==> src/rtl/cpu_pkg.sv <==
`default_nettype none
// ============================================================================
//  Module      : cpu_pkg
//  Description : Shared types and constants for the CPU front end. It holds
//                the address/instruction word types, the default fetch
//                constants, and the prefetch FIFO entry layout.
//  Revision    : 1.0 - initial release
// ============================================================================
package cpu_pkg;

    localparam int ADDR_WIDTH  = 16;
    localparam int INSTR_WIDTH = 32;

    typedef logic [ADDR_WIDTH-1:0]  addr_t;
    typedef logic [INSTR_WIDTH-1:0] instr_t;

    localparam addr_t RESET_PC = '0;
    localparam addr_t PC_STEP  = addr_t'(1);

    // One buffered fetch result: the word and the address it came from.
    typedef struct packed {
        addr_t  pc;
        instr_t instr;
    } fetch_entry_t;

endpackage
`default_nettype wire

==> src/rtl/fetch_fifo.sv <==
`default_nettype none
// ============================================================================
//  Module      : fetch_fifo
//  Description : Synchronous FIFO of fetch entries with registered storage
//                (no fall-through). Flush has priority over push and pop.
//  Revision    : 1.0 - initial release
//
//  Ports:
//    clk          in   clock
//    rst          in   synchronous active-high reset
//    i_flush      in   empty the FIFO (wins over push/pop)
//    i_push       in   write i_push_entry at the tail
//    i_push_entry in   entry to write
//    i_pop        in   advance the head
//    o_count      out  number of valid entries
//    o_head       out  entry at the head (valid when o_count != 0)
// ============================================================================
module fetch_fifo
    import cpu_pkg::*;
#(
    parameter int DEPTH = 4
) (
    input  logic                     clk,
    input  logic                     rst,
    input  logic                     i_flush,
    input  logic                     i_push,
    input  fetch_entry_t             i_push_entry,
    input  logic                     i_pop,
    output logic [$clog2(DEPTH):0]   o_count,
    output fetch_entry_t             o_head
);

    localparam int                  c_ptr_w = $clog2(DEPTH);
    localparam logic [c_ptr_w:0]    c_full  = (c_ptr_w + 1)'(DEPTH);

    fetch_entry_t         r_mem [DEPTH];
    logic [c_ptr_w-1:0]   r_rd_ptr;
    logic [c_ptr_w-1:0]   r_wr_ptr;
    logic [c_ptr_w:0]     r_count;

    logic                 w_do_push;
    logic                 w_do_pop;

    // Guard against overflow/underflow even though the caller never asks.
    assign w_do_push = i_push && (r_count != c_full);
    assign w_do_pop  = i_pop  && (r_count != '0);

    // Storage needs no reset: entries are only visible through r_count.
    always_ff @(posedge clk) begin
        if (w_do_push && !i_flush) begin
            r_mem[r_wr_ptr] <= i_push_entry;
        end
    end

    always_ff @(posedge clk) begin
        if (rst || i_flush) begin
            r_rd_ptr <= '0;
            r_wr_ptr <= '0;
            r_count  <= '0;
        end else begin
            // Power-of-two depth lets the pointers wrap naturally.
            if (w_do_push) begin
                r_wr_ptr <= r_wr_ptr + 1'b1;
            end
            if (w_do_pop) begin
                r_rd_ptr <= r_rd_ptr + 1'b1;
            end
            if (w_do_push && !w_do_pop) begin
                r_count <= r_count + 1'b1;
            end else if (w_do_pop && !w_do_push) begin
                r_count <= r_count - 1'b1;
            end
        end
    end

    assign o_count = r_count;
    assign o_head  = r_mem[r_rd_ptr];

endmodule
`default_nettype wire

==> src/rtl/fetch_unit.sv <==
`default_nettype none
// ============================================================================
//  Module      : fetch_unit
//  Description : Instruction fetch stage. Issues single-outstanding reads to
//                program memory, buffers returned words with their PC in a
//                prefetch FIFO and hands them to the core via valid/ready.
//                A redirect reloads the PC, flushes the FIFO and discards any
//                read still in flight.
//  Revision    : 1.0 - initial release
//
//  Ports:
//    clk_in              in   system clock
//    rst_in              in   synchronous active-high reset
//    redirect_valid_in   in   load redirect_pc_in and flush (1-cycle pulse)
//    redirect_pc_in      in   new fetch PC
//    pm_addr_out         out  program memory read address
//    pm_read_request_out out  read request, one cycle per read
//    pm_read_valid_in    in   read data valid, once per request
//    pm_read_data_in     in   read data
//    instr_valid_out     out  FIFO head valid
//    instr_out           out  FIFO head instruction
//    instr_pc_out        out  address of the FIFO head instruction
//    instr_ready_in      in   core consumes the head this cycle
// ============================================================================
module fetch_unit #(
    parameter int                    ADDR_WIDTH  = cpu_pkg::ADDR_WIDTH,
    parameter int                    INSTR_WIDTH = cpu_pkg::INSTR_WIDTH,
    parameter int                    FIFO_DEPTH  = 4,
    parameter logic [ADDR_WIDTH-1:0] RESET_PC    = cpu_pkg::RESET_PC,
    parameter logic [ADDR_WIDTH-1:0] PC_STEP     = cpu_pkg::PC_STEP
) (
    input  logic                   clk_in,
    input  logic                   rst_in,
    input  logic                   redirect_valid_in,
    input  logic [ADDR_WIDTH-1:0]  redirect_pc_in,
    output logic [ADDR_WIDTH-1:0]  pm_addr_out,
    output logic                   pm_read_request_out,
    input  logic                   pm_read_valid_in,
    input  logic [INSTR_WIDTH-1:0] pm_read_data_in,
    output logic                   instr_valid_out,
    output logic [INSTR_WIDTH-1:0] instr_out,
    output logic [ADDR_WIDTH-1:0]  instr_pc_out,
    input  logic                   instr_ready_in
);

    localparam int                   c_cnt_w = $clog2(FIFO_DEPTH) + 1;
    localparam logic [c_cnt_w-1:0]   c_depth = c_cnt_w'(FIFO_DEPTH);

    logic [ADDR_WIDTH-1:0]  r_fetch_pc;
    logic                   r_outstanding;
    logic                   r_discard;

    logic [c_cnt_w-1:0]     w_count;
    cpu_pkg::fetch_entry_t  w_head;
    cpu_pkg::fetch_entry_t  w_push_entry;
    logic                   w_req;
    logic                   w_resp;
    logic                   w_push;
    logic                   w_pop;

    // A request only issues when the FIFO has room, so the single
    // outstanding response can always be accepted when it returns.
    assign w_req = !rst_in && !r_outstanding && (w_count < c_depth)
                   && !redirect_valid_in;

    // Responses are only meaningful while a read is in flight; anything
    // else (e.g. a straggler that crossed a reset) is ignored.
    assign w_resp = pm_read_valid_in && r_outstanding;
    assign w_push = w_resp && !r_discard && !redirect_valid_in && !rst_in;
    assign w_pop  = instr_valid_out && instr_ready_in;

    assign w_push_entry.pc    = r_fetch_pc;
    assign w_push_entry.instr = pm_read_data_in;

    always_ff @(posedge clk_in) begin
        if (rst_in) begin
            r_fetch_pc    <= RESET_PC;
            r_outstanding <= 1'b0;
            r_discard     <= 1'b0;
        end else if (redirect_valid_in) begin
            r_fetch_pc <= redirect_pc_in;
            if (w_resp) begin
                // Response lands with the redirect: drop it, nothing left
                // in flight (this also retires an older stale read).
                r_outstanding <= 1'b0;
                r_discard     <= 1'b0;
            end else if (r_outstanding) begin
                r_discard <= 1'b1;
            end
        end else begin
            if (w_req) begin
                r_outstanding <= 1'b1;
            end
            if (w_resp) begin
                r_outstanding <= 1'b0;
                if (r_discard) begin
                    r_discard <= 1'b0;
                end else begin
                    r_fetch_pc <= r_fetch_pc + PC_STEP;
                end
            end
        end
    end

    fetch_fifo #(
        .DEPTH (FIFO_DEPTH)
    ) u_fifo (
        .clk          (clk_in),
        .rst          (rst_in),
        .i_flush      (redirect_valid_in),
        .i_push       (w_push),
        .i_push_entry (w_push_entry),
        .i_pop        (w_pop),
        .o_count      (w_count),
        .o_head       (w_head)
    );

    // Forced to the reset view while rst_in is high, before the registers
    // have taken their reset values.
    assign pm_addr_out         = rst_in ? RESET_PC : r_fetch_pc;
    assign pm_read_request_out = w_req;
    assign instr_valid_out     = !rst_in && (w_count != '0);
    assign instr_out           = w_head.instr;
    assign instr_pc_out        = w_head.pc;

endmodule
`default_nettype wire
==> config.mk <==
export PLATFORM = ihp-sg13g2
export DESIGN_NAME = fetch_unit
export DESIGN_NICKNAME = d
export VERILOG_FILES = /design/src/rtl/cpu_pkg.sv /design/src/rtl/fetch_fifo.sv /design/src/rtl/fetch_unit.sv
export SDC_FILE = /design/constraint.sdc
export NUM_CORES = 1
export LEC_CHECK = 0
export BUFFER_PORTS_ARGS = -buffer_cell sg13g2_buf_2
export CAP_MARGIN = 30
export CORE_MARGIN = 18
export CORE_UTILIZATION = 30
export DETAILED_ROUTE_END_ITERATION = 8
export GPL_TIMING_DRIVEN = 0
export PLACE_DENSITY = 0.47
export SLEW_MARGIN = 20
export SYNTH_ARGS = -nofsm -noshare
export SYNTH_HDL_FRONTEND = slang
export SYNTH_SLANG_ARGS = --single-unit
==> constraint.sdc <==
create_clock -name clk_in -period 1.8 [get_ports clk_in]
set_clock_uncertainty 0.2 [all_clocks]
set_input_delay 0.27 -clock clk_in [delete_from_list [all_inputs] [get_ports clk_in]]
set_output_delay 0.27 -clock clk_in [all_outputs]
set_load 0.01 [all_outputs]
After elaboration in Yosys (flattened, before gate mapping)

Memories as Yosys holds them, arrays and structs flattened. A register that Yosys moved wholly into a read port is not among the register bits.
Cells that the tools add are included.

Memories kept: 1
Latch bits: 0
Input port bits: 53
RAM bits: 192
Memory bits (read-only): 0
Bits in registers: 25
Logic and storage cells: 62

Memories:

| name         | depth | width | rd ports | clocked after Yosys merged registers in | write ports | RTL line         | source |
|---|---|---|---|---|---|---|---|
| u_fifo.r_mem | 4     | 48    | 1        | 1                                       | 1           | fetch_fifo.sv:36 | `fetch_entry_t r_mem [DEPTH];` |

Bitwise gates (word level): 0
$add $sub $neg: 5
Multiplexer cells: 17
$mul: 0
Divide/modulo/power cells: 0
Eq/ne operators: 3
Shift-type cells: 0
Magnitude comparators: 1
Reduce and logical (&&, ||, !) cells: 29

Operators by type and width:

| kind                    | count |
|---|---|
| $mux W16                | 4 |
| $add A16 B1 Y16 const B | 1 |
| $logic_and A1 B1 Y1     | 14 |
| $mux W1                 | 9 |
| $reduce_bool A2 Y1      | 4 |
| $logic_not A1 Y1        | 6 |
| $mux W3                 | 2 |
| $reduce_and A2 Y1       | 3 |
| $add A2 B1 Y2 const B   | 2 |
| $mux W2                 | 2 |
| $add A3 B1 Y3 const B   | 1 |
| $lt A3 B3 Y1 const B    | 1 |
| $ne A3 B3 Y1 const B    | 1 |
| $reduce_bool A3 Y1      | 1 |
| $sub A3 B1 Y3 const B   | 1 |
| $ne A2 B1 Y1 const B    | 1 |
| $ne A2 B2 Y1 const B    | 1 |
| $logic_or A1 B1 Y1      | 1 |

Logic depth before layout (Yosys ltp)

Gate-level depths: netlist of run 1.

Depth after elaboration: 9
Gate-level depth with buffers: 10
Depth with buffers taken out: 5

Cells and area by module

A second synthesis of run 1 with hierarchy kept.

Cells, all modules: 682
Area, all modules: 18320.0 um2

Modules (own cells, without submodules):

| module     | area each (um2) | cells each | times used |
|---|---|---|---|
| fetch_fifo | 16175.4         | 532        | 1 |
| fetch_unit | 2144.6          | 150        | 1 |

Worst setup path after synthesis of run 1

OpenSTA, ideal clock, no wires.

Path kind: input-to-reg
Start: in redirect_valid_in
End: mem u_fifo.r_mem[0][38] (netlist name)
Library setup time: 0.122 ns
Stages: 8
Arrival: 1.145 ns
Slack: 0.333 ns
Required time: 1.478 ns
Path through: inv_1 -> nand2_1 -> buf_4 -> nand2b_1 -> nor3_2 -> buf_8 -> buf_8 -> mux2_1

Longest elaborated chain between the ends: 7

RTL lines:

| element                           | RTL line                           | source |
|---|---|---|
| from (decl)                       | fetch_unit.sv:34                   | `input logic redirect_valid_in,` |
| $logic_not A1 Y1 *                | fetch_fifo.sv:50, fetch_unit.sv:69 |  |
| $logic_and A1 B1 Y1 (2 in series) | fetch_unit.sv:69                   | `assign w_push = w_resp && !r_discard && !redirect_valid_in && !rst_in;` |
| $logic_and A1 B1 Y1               | fetch_fifo.sv:45                   | `assign w_do_push = i_push && (r_count != c_full);` |
| $logic_and A1 B1 Y1 *             | fetch_fifo.sv:50                   | `if (w_do_push && !i_flush) begin` |
| $mux W1 *                         | fetch_fifo.sv:50                   |  |
| $mux W1 (not written as such) *   | fetch_fifo.sv:51                   | `r_mem[r_wr_ptr] <= i_push_entry;` |
| to (decl)                         | fetch_fifo.sv:36                   |  |

Mark *: on every way between the ends. The rest lies on a longest branch, timed or not.

Worst setup path after layout of run 1

Start: in rst_in
End: mem u_fifo.r_mem[0][41] (netlist name)

Longest elaborated chain between the ends: 6

RTL lines:

| element                       | RTL line         | source |
|---|---|---|
| from (decl)                   | fetch_unit.sv:33 | `input logic rst_in,` |
| $logic_not A1 Y1              | fetch_unit.sv:69 |  |
| $logic_and A1 B1 Y1           | fetch_unit.sv:69 |  |
| $logic_and A1 B1 Y1           | fetch_fifo.sv:45 |  |
| $logic_and A1 B1 Y1           | fetch_fifo.sv:50 |  |
| $mux W1                       | fetch_fifo.sv:50 |  |
| $mux W1 (not written as such) | fetch_fifo.sv:51 |  |

Every way passes these cells.

==> out/metrics.cfg, run 1 <==
[route]
num_vias=6094
drc_errors=0
first_pass_iters=4
drt-metal2-wl_mm=19.0
avgViaCountPerCell=5.29
metal4WireLength_um=322
wl_per_cell_um=31.0
first_iter_violations=151
wl_metal3_mm=16.4
detail-route-antenna-nets=0
wirelength_mm=35.7

[floorplanning]
row_count=65
die_area_um2=79900
die-height_um=283
die_x_um=283
core_area_um2=60500
tapCellCount=0
initial_utilization_pct=30.2
ios=119

[timing]
slew_headroom_pct=82.9
rsz0062_at_grt=no
hold_viol=0
setup_viol=0
slew_viol_final=0
drv_fanout=0
finalCritPeriodShare_pct=94.8
fin_setup_tns_ns=0
timing.fmax_ghz=0.586
min_period_ns=1.71
worstMarginPinSlew_ns=0.430

[yosys]
ys_types=33
yosysSeqAreaShare_pct=58.8
syn_inst=676
synth_warnings=1
yosysTopAreaCell=dfrbpq_1
synthFlopType=dfrbpq_1
synth-seq-cells=219
synth_top_area_share_pct=58.8
synthesis.area_um2=18300
synth_area_leaders=dfrbpq_1 (59%), mux2_1 (19%), mux4_1 (10%), buf_8 (1.6%), buf_1 (1.2%)
synth.avg_cell_area_um2=27.0

[grt]
grt_pass1_wl_mm=52.8
grt_pass1_vias=6891
grt_start_max_net_pins=9
grt_overflow=0
antenna_found_initial=0
grt_use_total_pct=5.85

[clocking]
root_buffer=buf_8
cts_tree=built
htree_num_levels=2
clk_latency_ns=0.30
cts_made_buffers=33
clk_path_buf_depth=3
clock_sinks=219
clk_pin_slew_ns=0.03

[critical_path]
crit_end=u_fifo.r_mem[0][41]$_DFFE_PP_
cp_data_required_time_ns=1.78
reg2reg_to=u_fifo.r_mem[1][46]$_DFFE_PP_
cp.arrival_ns=1.68
timing.critical_path.from=rst_in
criticalPathCategory=input port to flop
cp-start-kind=input port
regToRegSetupSlack_ns=0.13
crit_path_end_kind=flop
reg2reg_depth=12
crit_fanout=8
reg2reg_from=r_discard$_SDFFE_PP0P_

[place]
placed_cell_area_um2=21200
placedCellCount=1054
place_congestion=0.475
io_buffers=118
place_hpwl_mm=26.4

[run]
drv_cap=0

[power]
power_frac_clock_pct=33.0
power_switching_uw=1910
p_leak_uw=2.44
comb_power_share_pct=8.3
pwr-share-seq_pct=58.8
swShare_pct=15.9
internal_power_uw=10100
peakVddDrop_uv=5220
power_density_nw_per_um2=492

[finish]
antennaDiodeCount=0
n_fill_cell=3571
syn2layout_area_growth_pct=33.7
nets=1206
final_cells=1152
fin_util_pct=40.3
drive_gt1_share_pct=20.1
final_design_area_no_fill_um2=24400

[worst_hold_path]
hold_path.class=input port to flop

[run_status]
status=finished clean

power groups by stage:
stage                     clock network [µW]  logic (µW)  registers (µW)
after global routing                    4230        1100            7070
after floorplan                            0         563            7080
final                                   3960         990            7050
after global placement                     0         922            7110
after CTS                               4050        1010            7050
after detailed placement                   0         933            7110
synthesized netlist by cell type (all sizes together) (7+ instances only):
cell type / number
a21oi: 23
inv: 8
xor2: 12
nor2b: 16
mux4: 48
nor2: 15
mux2: 193
xnor2: 7
o21ai: 11
nand3: 9
dfrbpq: 219
nand2: 23
buf: 63
worst max-delay path, stage by stage:
cell	delay, ns
buf_2	0.06
inv_2	0.03
buf_2	0.13
nand2_2	0.10
buf_4	0.11
buf_2	0.13
nand2b_1	0.14
nor3_2	0.10
buf_2	0.11
buf_8	0.07
buf_8	0.09
buf_8	0.09
buf_8	0.10
mux2_1	0.16
cell usage in the layout, fill, tap and decap left out, types with 9 or more instances in the layout:
| cell type | Yosys | layout |
|---|---|---|
| buf_16 | 0 | 45 |
| dlygate4sd3_1 | 0 | 50 |
| buf_2 | 12 | 133 |
| buf_4 | 8 | 20 |
| a21oi_1 | 22 | 22 |
| xor2_1 | 12 | 12 |
| buf_8 | 12 | 25 |
| dfrbpq_1 | 219 | 217 |
| buf_1 | 31 | 48 |
| tiehi | 1 | 219 |
| nand2_1 | 23 | 22 |
| mux2_1 | 193 | 193 |
| nor2_1 | 15 | 15 |
| mux4_1 | 48 | 48 |
| nor2b_1 | 15 | 15 |
| nand3_1 | 9 | 9 |
| o21ai_1 | 11 | 11 |
worst min path at each step:
stage	cells after the start	to	from	slack, ns
6_report	3	r_outstanding$_SDFFE_PP0P_	redirect_valid_in	0.04
5_1_grt	3	r_outstanding$_SDFFE_PP0P_	redirect_valid_in	0.006
4_1_cts	3	r_outstanding$_SDFFE_PP0P_	redirect_valid_in	0.005
3_5_place_dp	2	r_discard$_SDFFE_PP0P_	r_discard$_SDFFE_PP0P_	0.09
3_3_place_gp	2	r_discard$_SDFFE_PP0P_	r_discard$_SDFFE_PP0P_	0.09
2_1_floorplan	2	r_discard$_SDFFE_PP0P_	r_discard$_SDFFE_PP0P_	0.07
stage by stage:
stage	setup WS (ns)	power (µW)	hold slack, ns
2_1_floorplan	0.333	7640	0.0700
3_3_place_gp	-0.141	8030	0.0868
3_5_place_dp	-1.13	8040	0.0919
4_1_cts	0.00383	12100	0.00491
5_1_grt	0.00329	12400	0.00563
6_report	0.0936	12000	0.0368
state kept, by name (all words and copies together), names as in the netlist, named ones only:
register,count
r_discard,1
r_fetch_pc,16
r_outstanding,1
u_fifo.o_count,3
u_fifo.r_mem,192
u_fifo.r_rd_ptr,2
u_fifo.r_wr_ptr,2
what timing repair did:
item | in CTS | in global routing
pin swaps | 3 | 3
endpoints found under the hold margin | 146 | 0
resized for setup | 94 | 22
hold buffers | 50 | 0
setup buffers | 11 | 7
setup endpoints to repair | 210 | 151
per-layer routing:
metal	vias to the layer above	share of wire (%)	GRT usage [%]
Metal2	2659	53	13.8
Metal5	-	0	0
Metal4	0	0.90	0
Metal3	22	46	9.97
Metal1	3413	-	-
area by class of cell:
class,count,area [µm²],area share (%)
Buffer,59,860,3.52
Inverter,8,45.4,0.186
Timing Repair Buffer,228,3000,12.3
Sequential cell,219,10700,44.0
Tie cell,219,1590,6.51
Clock buffer,34,1430,5.87
Multi-Input combinational cell,385,6750,27.7
kinds of logic (layout without fill, tap and decap cells):
group,Yosys count,count (layout),share of synthesized area [%]
buffers and inverters,71,329,4.26
flip-flops,219,219,58.8
multiplexers,241,241,29.2
XOR/XNOR,19,19,1.51
other,1,219,0.0397
AO/OA/AOI/OAI,35,35,1.79
AND/OR/NAND/NOR,90,90,4.45
Power figures use the tool's default switching activity.
==> run 2, diff against run 1 <==
--- a/config.mk
+++ b/config.mk
@@ -7,6 +7,7 @@
 export LEC_CHECK = 0
 export BUFFER_PORTS_ARGS = -buffer_cell sg13g2_buf_2
 export CAP_MARGIN = 30
+export CORE_ASPECT_RATIO = 1.25
 export CORE_MARGIN = 18
 export CORE_UTILIZATION = 30
 export DETAILED_ROUTE_END_ITERATION = 8
==> out/metrics.cfg, run 2 (synthesized netlist as in run 1, its figures left out) <==
[run_status]
status=finished clean

[grt]
grt_start_max_net_pins=9  ; unchanged
grt_pass1_vias=7051  ; +2.3%
antenna_found_initial=0  ; unchanged
grt_pass1_wl_mm=54.0  ; +2.2%
grt_overflow=0  ; unchanged
grt_use_total_pct=5.95  ; +0.10 points

[power]
power_frac_clock_pct=33.0  ; about the same
pwr-share-seq_pct=58.7  ; about the same
swShare_pct=16.0  ; +0.042 points
power_switching_uw=1920  ; +0.38%
p_leak_uw=2.39  ; -1.9%
power_density_nw_per_um2=491  ; -0.16%
comb_power_share_pct=8.3  ; about the same
peakVddDrop_uv=9220  ; +77%
internal_power_uw=10100  ; about the same

[critical_path]
cp-start-kind=flop
crit_path_end_kind=flop
crit_fanout=8  ; unchanged
reg2reg_from=r_outstanding$_SDFFE_PP0P_
reg2reg_to=r_fetch_pc[14]$_SDFFE_PP0P_
regToRegSetupSlack_ns=0.09  ; -0.04 ns
cp_data_required_time_ns=1.78  ; about the same
criticalPathCategory=flop to flop
reg2reg_depth=9  ; -3
cp.arrival_ns=1.69  ; about the same

[floorplanning]
row_count=72  ; +11%
die_x_um=257  ; -9.2%
ios=119  ; unchanged
tapCellCount=0  ; unchanged
die-height_um=312  ; +10%
die_area_um2=80000  ; +0.14%
initial_utilization_pct=30.5  ; +0.27 points
core_area_um2=60000  ; -0.89%

[timing]
finalCritPeriodShare_pct=95.1  ; +0.26 points
setup_viol=0  ; unchanged
slew_headroom_pct=83.0  ; +0.13 points
finalWorstSetupSlack_ns=0.0889  ; -0.00472 ns
whs_ns=0.0170  ; -0.0198 ns
rsz0062_at_grt=yes
min_period_ns=1.71  ; +0.00472 ns
timing.fmax_ghz=0.584  ; -0.28%
slew_viol_final=0  ; unchanged
worstMarginPinSlew_ns=0.426  ; -0.00333 ns
hold_viol=0  ; unchanged
drv_fanout=0  ; unchanged

[route]
wl_per_cell_um=31.1  ; +0.38%
first_pass_iters=4  ; unchanged
drc_errors=0  ; unchanged
num_vias=6183  ; +1.5%
avgViaCountPerCell=5.33  ; +0.85%
detail-route-antenna-nets=0  ; unchanged
wirelength_mm=36.0  ; +0.99%
first_iter_violations=197  ; +30%

[finish]
syn2layout_area_growth_pct=34.0
nets=1213  ; +0.58%
regMostFlops=u_fifo.r_mem
mostFrequentLayoutCells=tiehi (219), dfrbpq_1 (217), mux2_1 (193)
final_cells=1159  ; +0.61%
drive_gt1_share_pct=20.4  ; +0.31 points
n_fill_cell=3562  ; -0.25%
largest_register_ffs=192  ; unchanged
layout_commonest_cell=tiehi
antennaDiodeCount=0  ; unchanged

[clocking]
htree_num_levels=2  ; unchanged
cts_tree=built
clk_latency_ns=0.30  ; about the same
clock_sinks=219  ; unchanged
root_buffer=buf_8
clk_path_buf_depth=3  ; unchanged
cts_made_buffers=33  ; unchanged
clk_pin_slew_ns=0.03  ; about the same

[place]
place_hpwl_mm=26.7  ; +1.0%
placedCellCount=1054  ; unchanged
place_congestion=0.494  ; +4.0%
post-place-ws_ns=-1.17  ; -0.0438 ns
io_buffers=118  ; unchanged

[worst_hold_path]
hold_path.startpoint=rst_in
hold-path-cell-count=3  ; unchanged
worstHoldEndpoint=r_outstanding$_SDFFE_PP0P_
hold_path.class=input port to flop

[run]
drv_cap=0  ; unchanged

==> run 2: power groups by stage <==
stage / sequential [µW] / clock, µW / combinational [µW]
after global routing: 7070 / 4240 / 1110
after detailed placement: 7110 / 0 / 932
final: 7050 / 3960 / 999
after global placement: 7110 / 0 / 924
after CTS: 7050 / 4060 / 1020
after floorplan: 7080 / 0 / 563
==> run 2: critical path, cell delays in order (launching register included) <==
cell      delay, ns
dfrbpq_1       0.19
buf_8          0.08
nand3b_1       0.08
buf_4          0.10
buf_16         0.07
buf_4          0.09
nor4_2         0.36
nand3_1        0.20
xor2_1         0.13
a21oi_1        0.09
==> run 2: timing repair <==
| item | in CTS | in global routing |
|---|---|---|
| setup buffers | 14 | 11 |
| hold buffers | 50 | 0 |
| setup endpoints to repair | 212 | 139 |
| hold endpoints to repair | 146 | 0 |
| pin swaps | 2 | 10 |
| resized for setup | 87 | 30 |
==> run 2: per-layer routing <==
layer	global-route usage (%)	wire [µm]
Metal2	14.5	19500
Metal3	9.73	16400
Metal4	0	69
Metal5	0	0
==> run 2: worst max-delay path by stage <==
| stage | start | end | slack [ns] |
|---|---|---|---|
| after CTS | flop | instr_out[26] | 0.001 |
| after detailed placement | rst_in | u_fifo.r_mem[0][40]$_DFFE_PP_ | -1.17 |
| after global routing | rst_in | u_fifo.r_wr_ptr[1]$_SDFFE_PP0P_ | -0.009 |
| after floorplan | redirect_valid_in | u_fifo.r_mem[0][38]$_DFFE_PP_ | 0.33 |
| final | r_outstanding$_SDFFE_PP0P_ | r_fetch_pc[14]$_SDFFE_PP0P_ | 0.09 |
| after global placement | redirect_valid_in | u_fifo.r_mem[0][25]$_DFFE_PP_ | -0.08 |
==> run 2: area by class of cell <==
type | instances | area (µm²) | area share, %
Tie cell | 219 | 1590 | 6.49
Clock buffer | 34 | 1430 | 5.86
Multi-Input combinational cell | 385 | 6770 | 27.6
Inverter | 8 | 45.4 | 0.185
Sequential cell | 219 | 10700 | 43.8
Buffer | 61 | 855 | 3.49
Timing Repair Buffer | 233 | 3060 | 12.5
==> run 2: per-stage QoR <==
| stage | power (µW) | cell area, µm² | TNS [ns] | utilization, % |
|---|---|---|---|---|
| after floorplan | 7640 | 19800 | 0 | - |
| after global placement | 8040 | 20900 | -3.38 | 34.9 |
| after detailed placement | 8040 | 21200 | -95.63 | 35.4 |
| after CTS | 12100 | 24100 | 0 | 40.1 |
| after global routing | 12400 | 24500 | -0.0143 | 40.8 |
| final | 12000 | 24500 | 0 | 40.8 |
==> run 3, diff against run 2 <==
--- a/config.mk
+++ b/config.mk
@@ -12,6 +12,7 @@
 export CORE_UTILIZATION = 30
 export DETAILED_ROUTE_END_ITERATION = 8
 export GPL_TIMING_DRIVEN = 0
+export MAX_ROUTING_LAYER = Metal4
 export PLACE_DENSITY = 0.47
 export SLEW_MARGIN = 20
 export SYNTH_ARGS = -nofsm -noshare
==> out/metrics.cfg, run 3 (synthesized netlist as in run 1, its figures left out) <==
[run_status]
status=finished clean

[place]
place_hpwl_mm=26.7  ; unchanged
place_congestion=0.612  ; +24%
placed_cell_area_um2=21200  ; unchanged
io_buffers=118  ; unchanged

[critical_path]
crit_fanout=8  ; unchanged
max_stage_delay_ns=0.37  ; about the same
crit_path_end_kind=flop
cp_data_required_time_ns=1.78  ; about the same
critical-path-top-delay-family=simple AND/OR/NAND/NOR gates
cp-start-kind=flop
reg2reg_from=r_outstanding$_SDFFE_PP0P_
cp.depth=9  ; unchanged
cp_common_cell=buf_4
reg2reg_depth=9  ; unchanged
criticalPathCategory=flop to flop
worst-path-buf-inv=4  ; unchanged
cp.arrival_ns=1.69  ; about the same
worstPathCellList=buf_8, nand3b_1, buf_4, buf_16, buf_4, nor4_2, nand3_1, xor2_1, a21oi_1
regToRegSetupSlack_ns=0.09  ; about the same
slowest_stage=nor4_2
reg2reg_to=r_fetch_pc[14]$_SDFFE_PP0P_

[floorplanning]
die_area_um2=80000  ; unchanged
die-height_um=312  ; unchanged
initial_utilization_pct=30.5  ; unchanged
core_area_um2=60000  ; unchanged
row_count=72  ; unchanged
ios=119  ; unchanged
tapCellCount=0  ; unchanged
die_x_um=257  ; unchanged

[route]
first_pass_iters=4  ; unchanged
metal4WireLength_um=217  ; +210%
wl_per_cell_um=31.1  ; +0.12%
avgViaCountPerCell=5.36  ; +0.42%
wl_metal3_mm=16.4  ; about the same
wirelength_mm=36.1  ; +0.12%
drc_errors=0  ; unchanged
first_iter_violations=210  ; +6.6%
num_vias=6209  ; +0.42%
drt-metal2-wl_mm=19.4  ; -0.53%
detail-route-antenna-nets=0  ; unchanged

[worst_hold_path]
hold_path.startpoint=rst_in
hold_path.class=input port to flop
hold-path-cell-count=3  ; unchanged
worstHoldEndpoint=r_outstanding$_SDFFE_PP0P_

[clocking]
clock_sinks=219  ; unchanged
clk_pin_slew_ns=0.03  ; about the same
clk_latency_ns=0.30  ; about the same
htree_num_levels=2  ; unchanged
cts_made_buffers=33  ; unchanged
clk_path_buf_depth=3  ; unchanged
root_buffer=buf_8
cts_tree=built

[finish]
regMostFlops=u_fifo.r_mem
layout_commonest_cell=tiehi
mostFrequentLayoutCells=tiehi (219), dfrbpq_1 (217), mux2_1 (193)
antennaDiodeCount=0  ; unchanged
nets=1213  ; unchanged
largest_register_ffs=192  ; unchanged
syn2layout_area_growth_pct=33.9  ; about the same
n_fill_cell=3566  ; +0.11%
drive_gt1_share_pct=20.4  ; +0.086 points
final_design_area_no_fill_um2=24500  ; about the same

[timing]
slew_viol_final=0  ; unchanged
min_period_ns=1.71  ; -0.00164 ns
hold_viol=0  ; unchanged
rsz0062_at_grt=yes
worstMarginPinSlew_ns=0.428  ; +0.00204 ns
setup_viol=0  ; unchanged
finalCritPeriodShare_pct=95.0  ; about the same
timing.fmax_ghz=0.585  ; about the same
drv_fanout=0  ; unchanged
slew_headroom_pct=82.9  ; about the same
fin_setup_tns_ns=0  ; unchanged

[grt]
grt_pass1_wl_mm=54.0  ; about the same
antenna_found_initial=0  ; unchanged
metal2_usage_pct=14.5  ; about the same
grt_pass1_vias=7123  ; +1.0%
grt_use_metal4_pct=0  ; unchanged
busiest_layer=Metal2
grt_use_total_pct=8.21  ; +2.3 points
grt_start_max_net_pins=9  ; unchanged
grt_overflow=0  ; unchanged
use_metal3_pct=9.73  ; unchanged

[power]
peakVddDrop_uv=9220  ; about the same
p_leak_uw=2.39  ; about the same
power_density_nw_per_um2=491  ; +0.11%

[run]
drv_cap=0  ; unchanged

run 3: changes by cell type in the layout (fill, tap and decap cells not counted):
cell / change
buf_8: +1
buf_2: +1
buf_16: -1
buf_1: -1
run 3: where the power goes:
part / switching, µW / internal [µW]
clock: 1430 / 2530
sequential: 87.2 / 6970
combinational: 402 / 597
total: 1920 / 10100
run 3: cell type report:
| cell class | instances | area (µm²) | share of cell area [%] |
|---|---|---|---|
| Tie cell | 219 | 1590 | 6.50 |
| Multi-Input combinational cell | 385 | 6770 | 27.7 |
| Sequential cell | 219 | 10700 | 43.9 |
| Timing Repair Buffer | 233 | 3040 | 12.4 |
| Clock buffer | 34 | 1430 | 5.86 |
| Buffer | 61 | 855 | 3.49 |
| Inverter | 8 | 45.4 | 0.185 |
run 3: routing by layer:
| metal | share of wire (%) | vias to the layer above |
|---|---|---|
| Metal1 | - | 3413 |
| Metal2 | 54 | 2772 |
| Metal3 | 45 | 24 |
| Metal4 | 0.60 | 0 |
| Metal5 | 0 | - |
run 3: stage by stage:
stage | power, µW | hold WS (ns) | util (%) | cells | worst slack (ns)
floorplan | 7640 | 0.0700 | - | 894 | 0.333
global placement | 8040 | 0.0830 | 34.9 | 1012 | -0.0769
detailed placement | 8040 | 0.0883 | 35.4 | 1054 | -1.17
CTS | 12100 | 0.00368 | 40.1 | 1150 | 0.00132
global route | 12400 | 0.0169 | 40.8 | 1159 | -0.00907
finish | 12000 | 0.0159 | 40.8 | 1159 | 0.0905
run 3: how the worst max path moves through the flow:
stage | slack [ns] | end | startpoint
detailed placement | -1.17 | u_fifo.r_mem[0][40]$_DFFE_PP_ | rst_in
global route | -0.009 | u_fifo.r_wr_ptr[1]$_SDFFE_PP0P_ | rst_in
CTS | 0.001 | instr_out[26] | flop
floorplan | 0.33 | u_fifo.r_mem[0][38]$_DFFE_PP_ | redirect_valid_in
global placement | -0.08 | u_fifo.r_mem[0][25]$_DFFE_PP_ | redirect_valid_in
finish | 0.09 | r_fetch_pc[14]$_SDFFE_PP0P_ | r_outstanding$_SDFFE_PP0P_
run 3: timing repair:
item | CTS | global route
setup endpoints to repair | 212 | 140
resized for setup | 87 | 30
setup buffers | 14 | 11
hold buffers | 50 | 0
hold endpoints to repair | 146 | 0
pin swaps | 2 | 10
run 3: worst reg2reg max path, stage by stage (launching register included):
cell	delay [ns]
dfrbpq_1	0.19
buf_8	0.08
nand3b_1	0.08
buf_4	0.10
buf_16	0.07
buf_4	0.09
nor4_2	0.37
nand3_1	0.20
xor2_1	0.13
a21oi_1	0.09
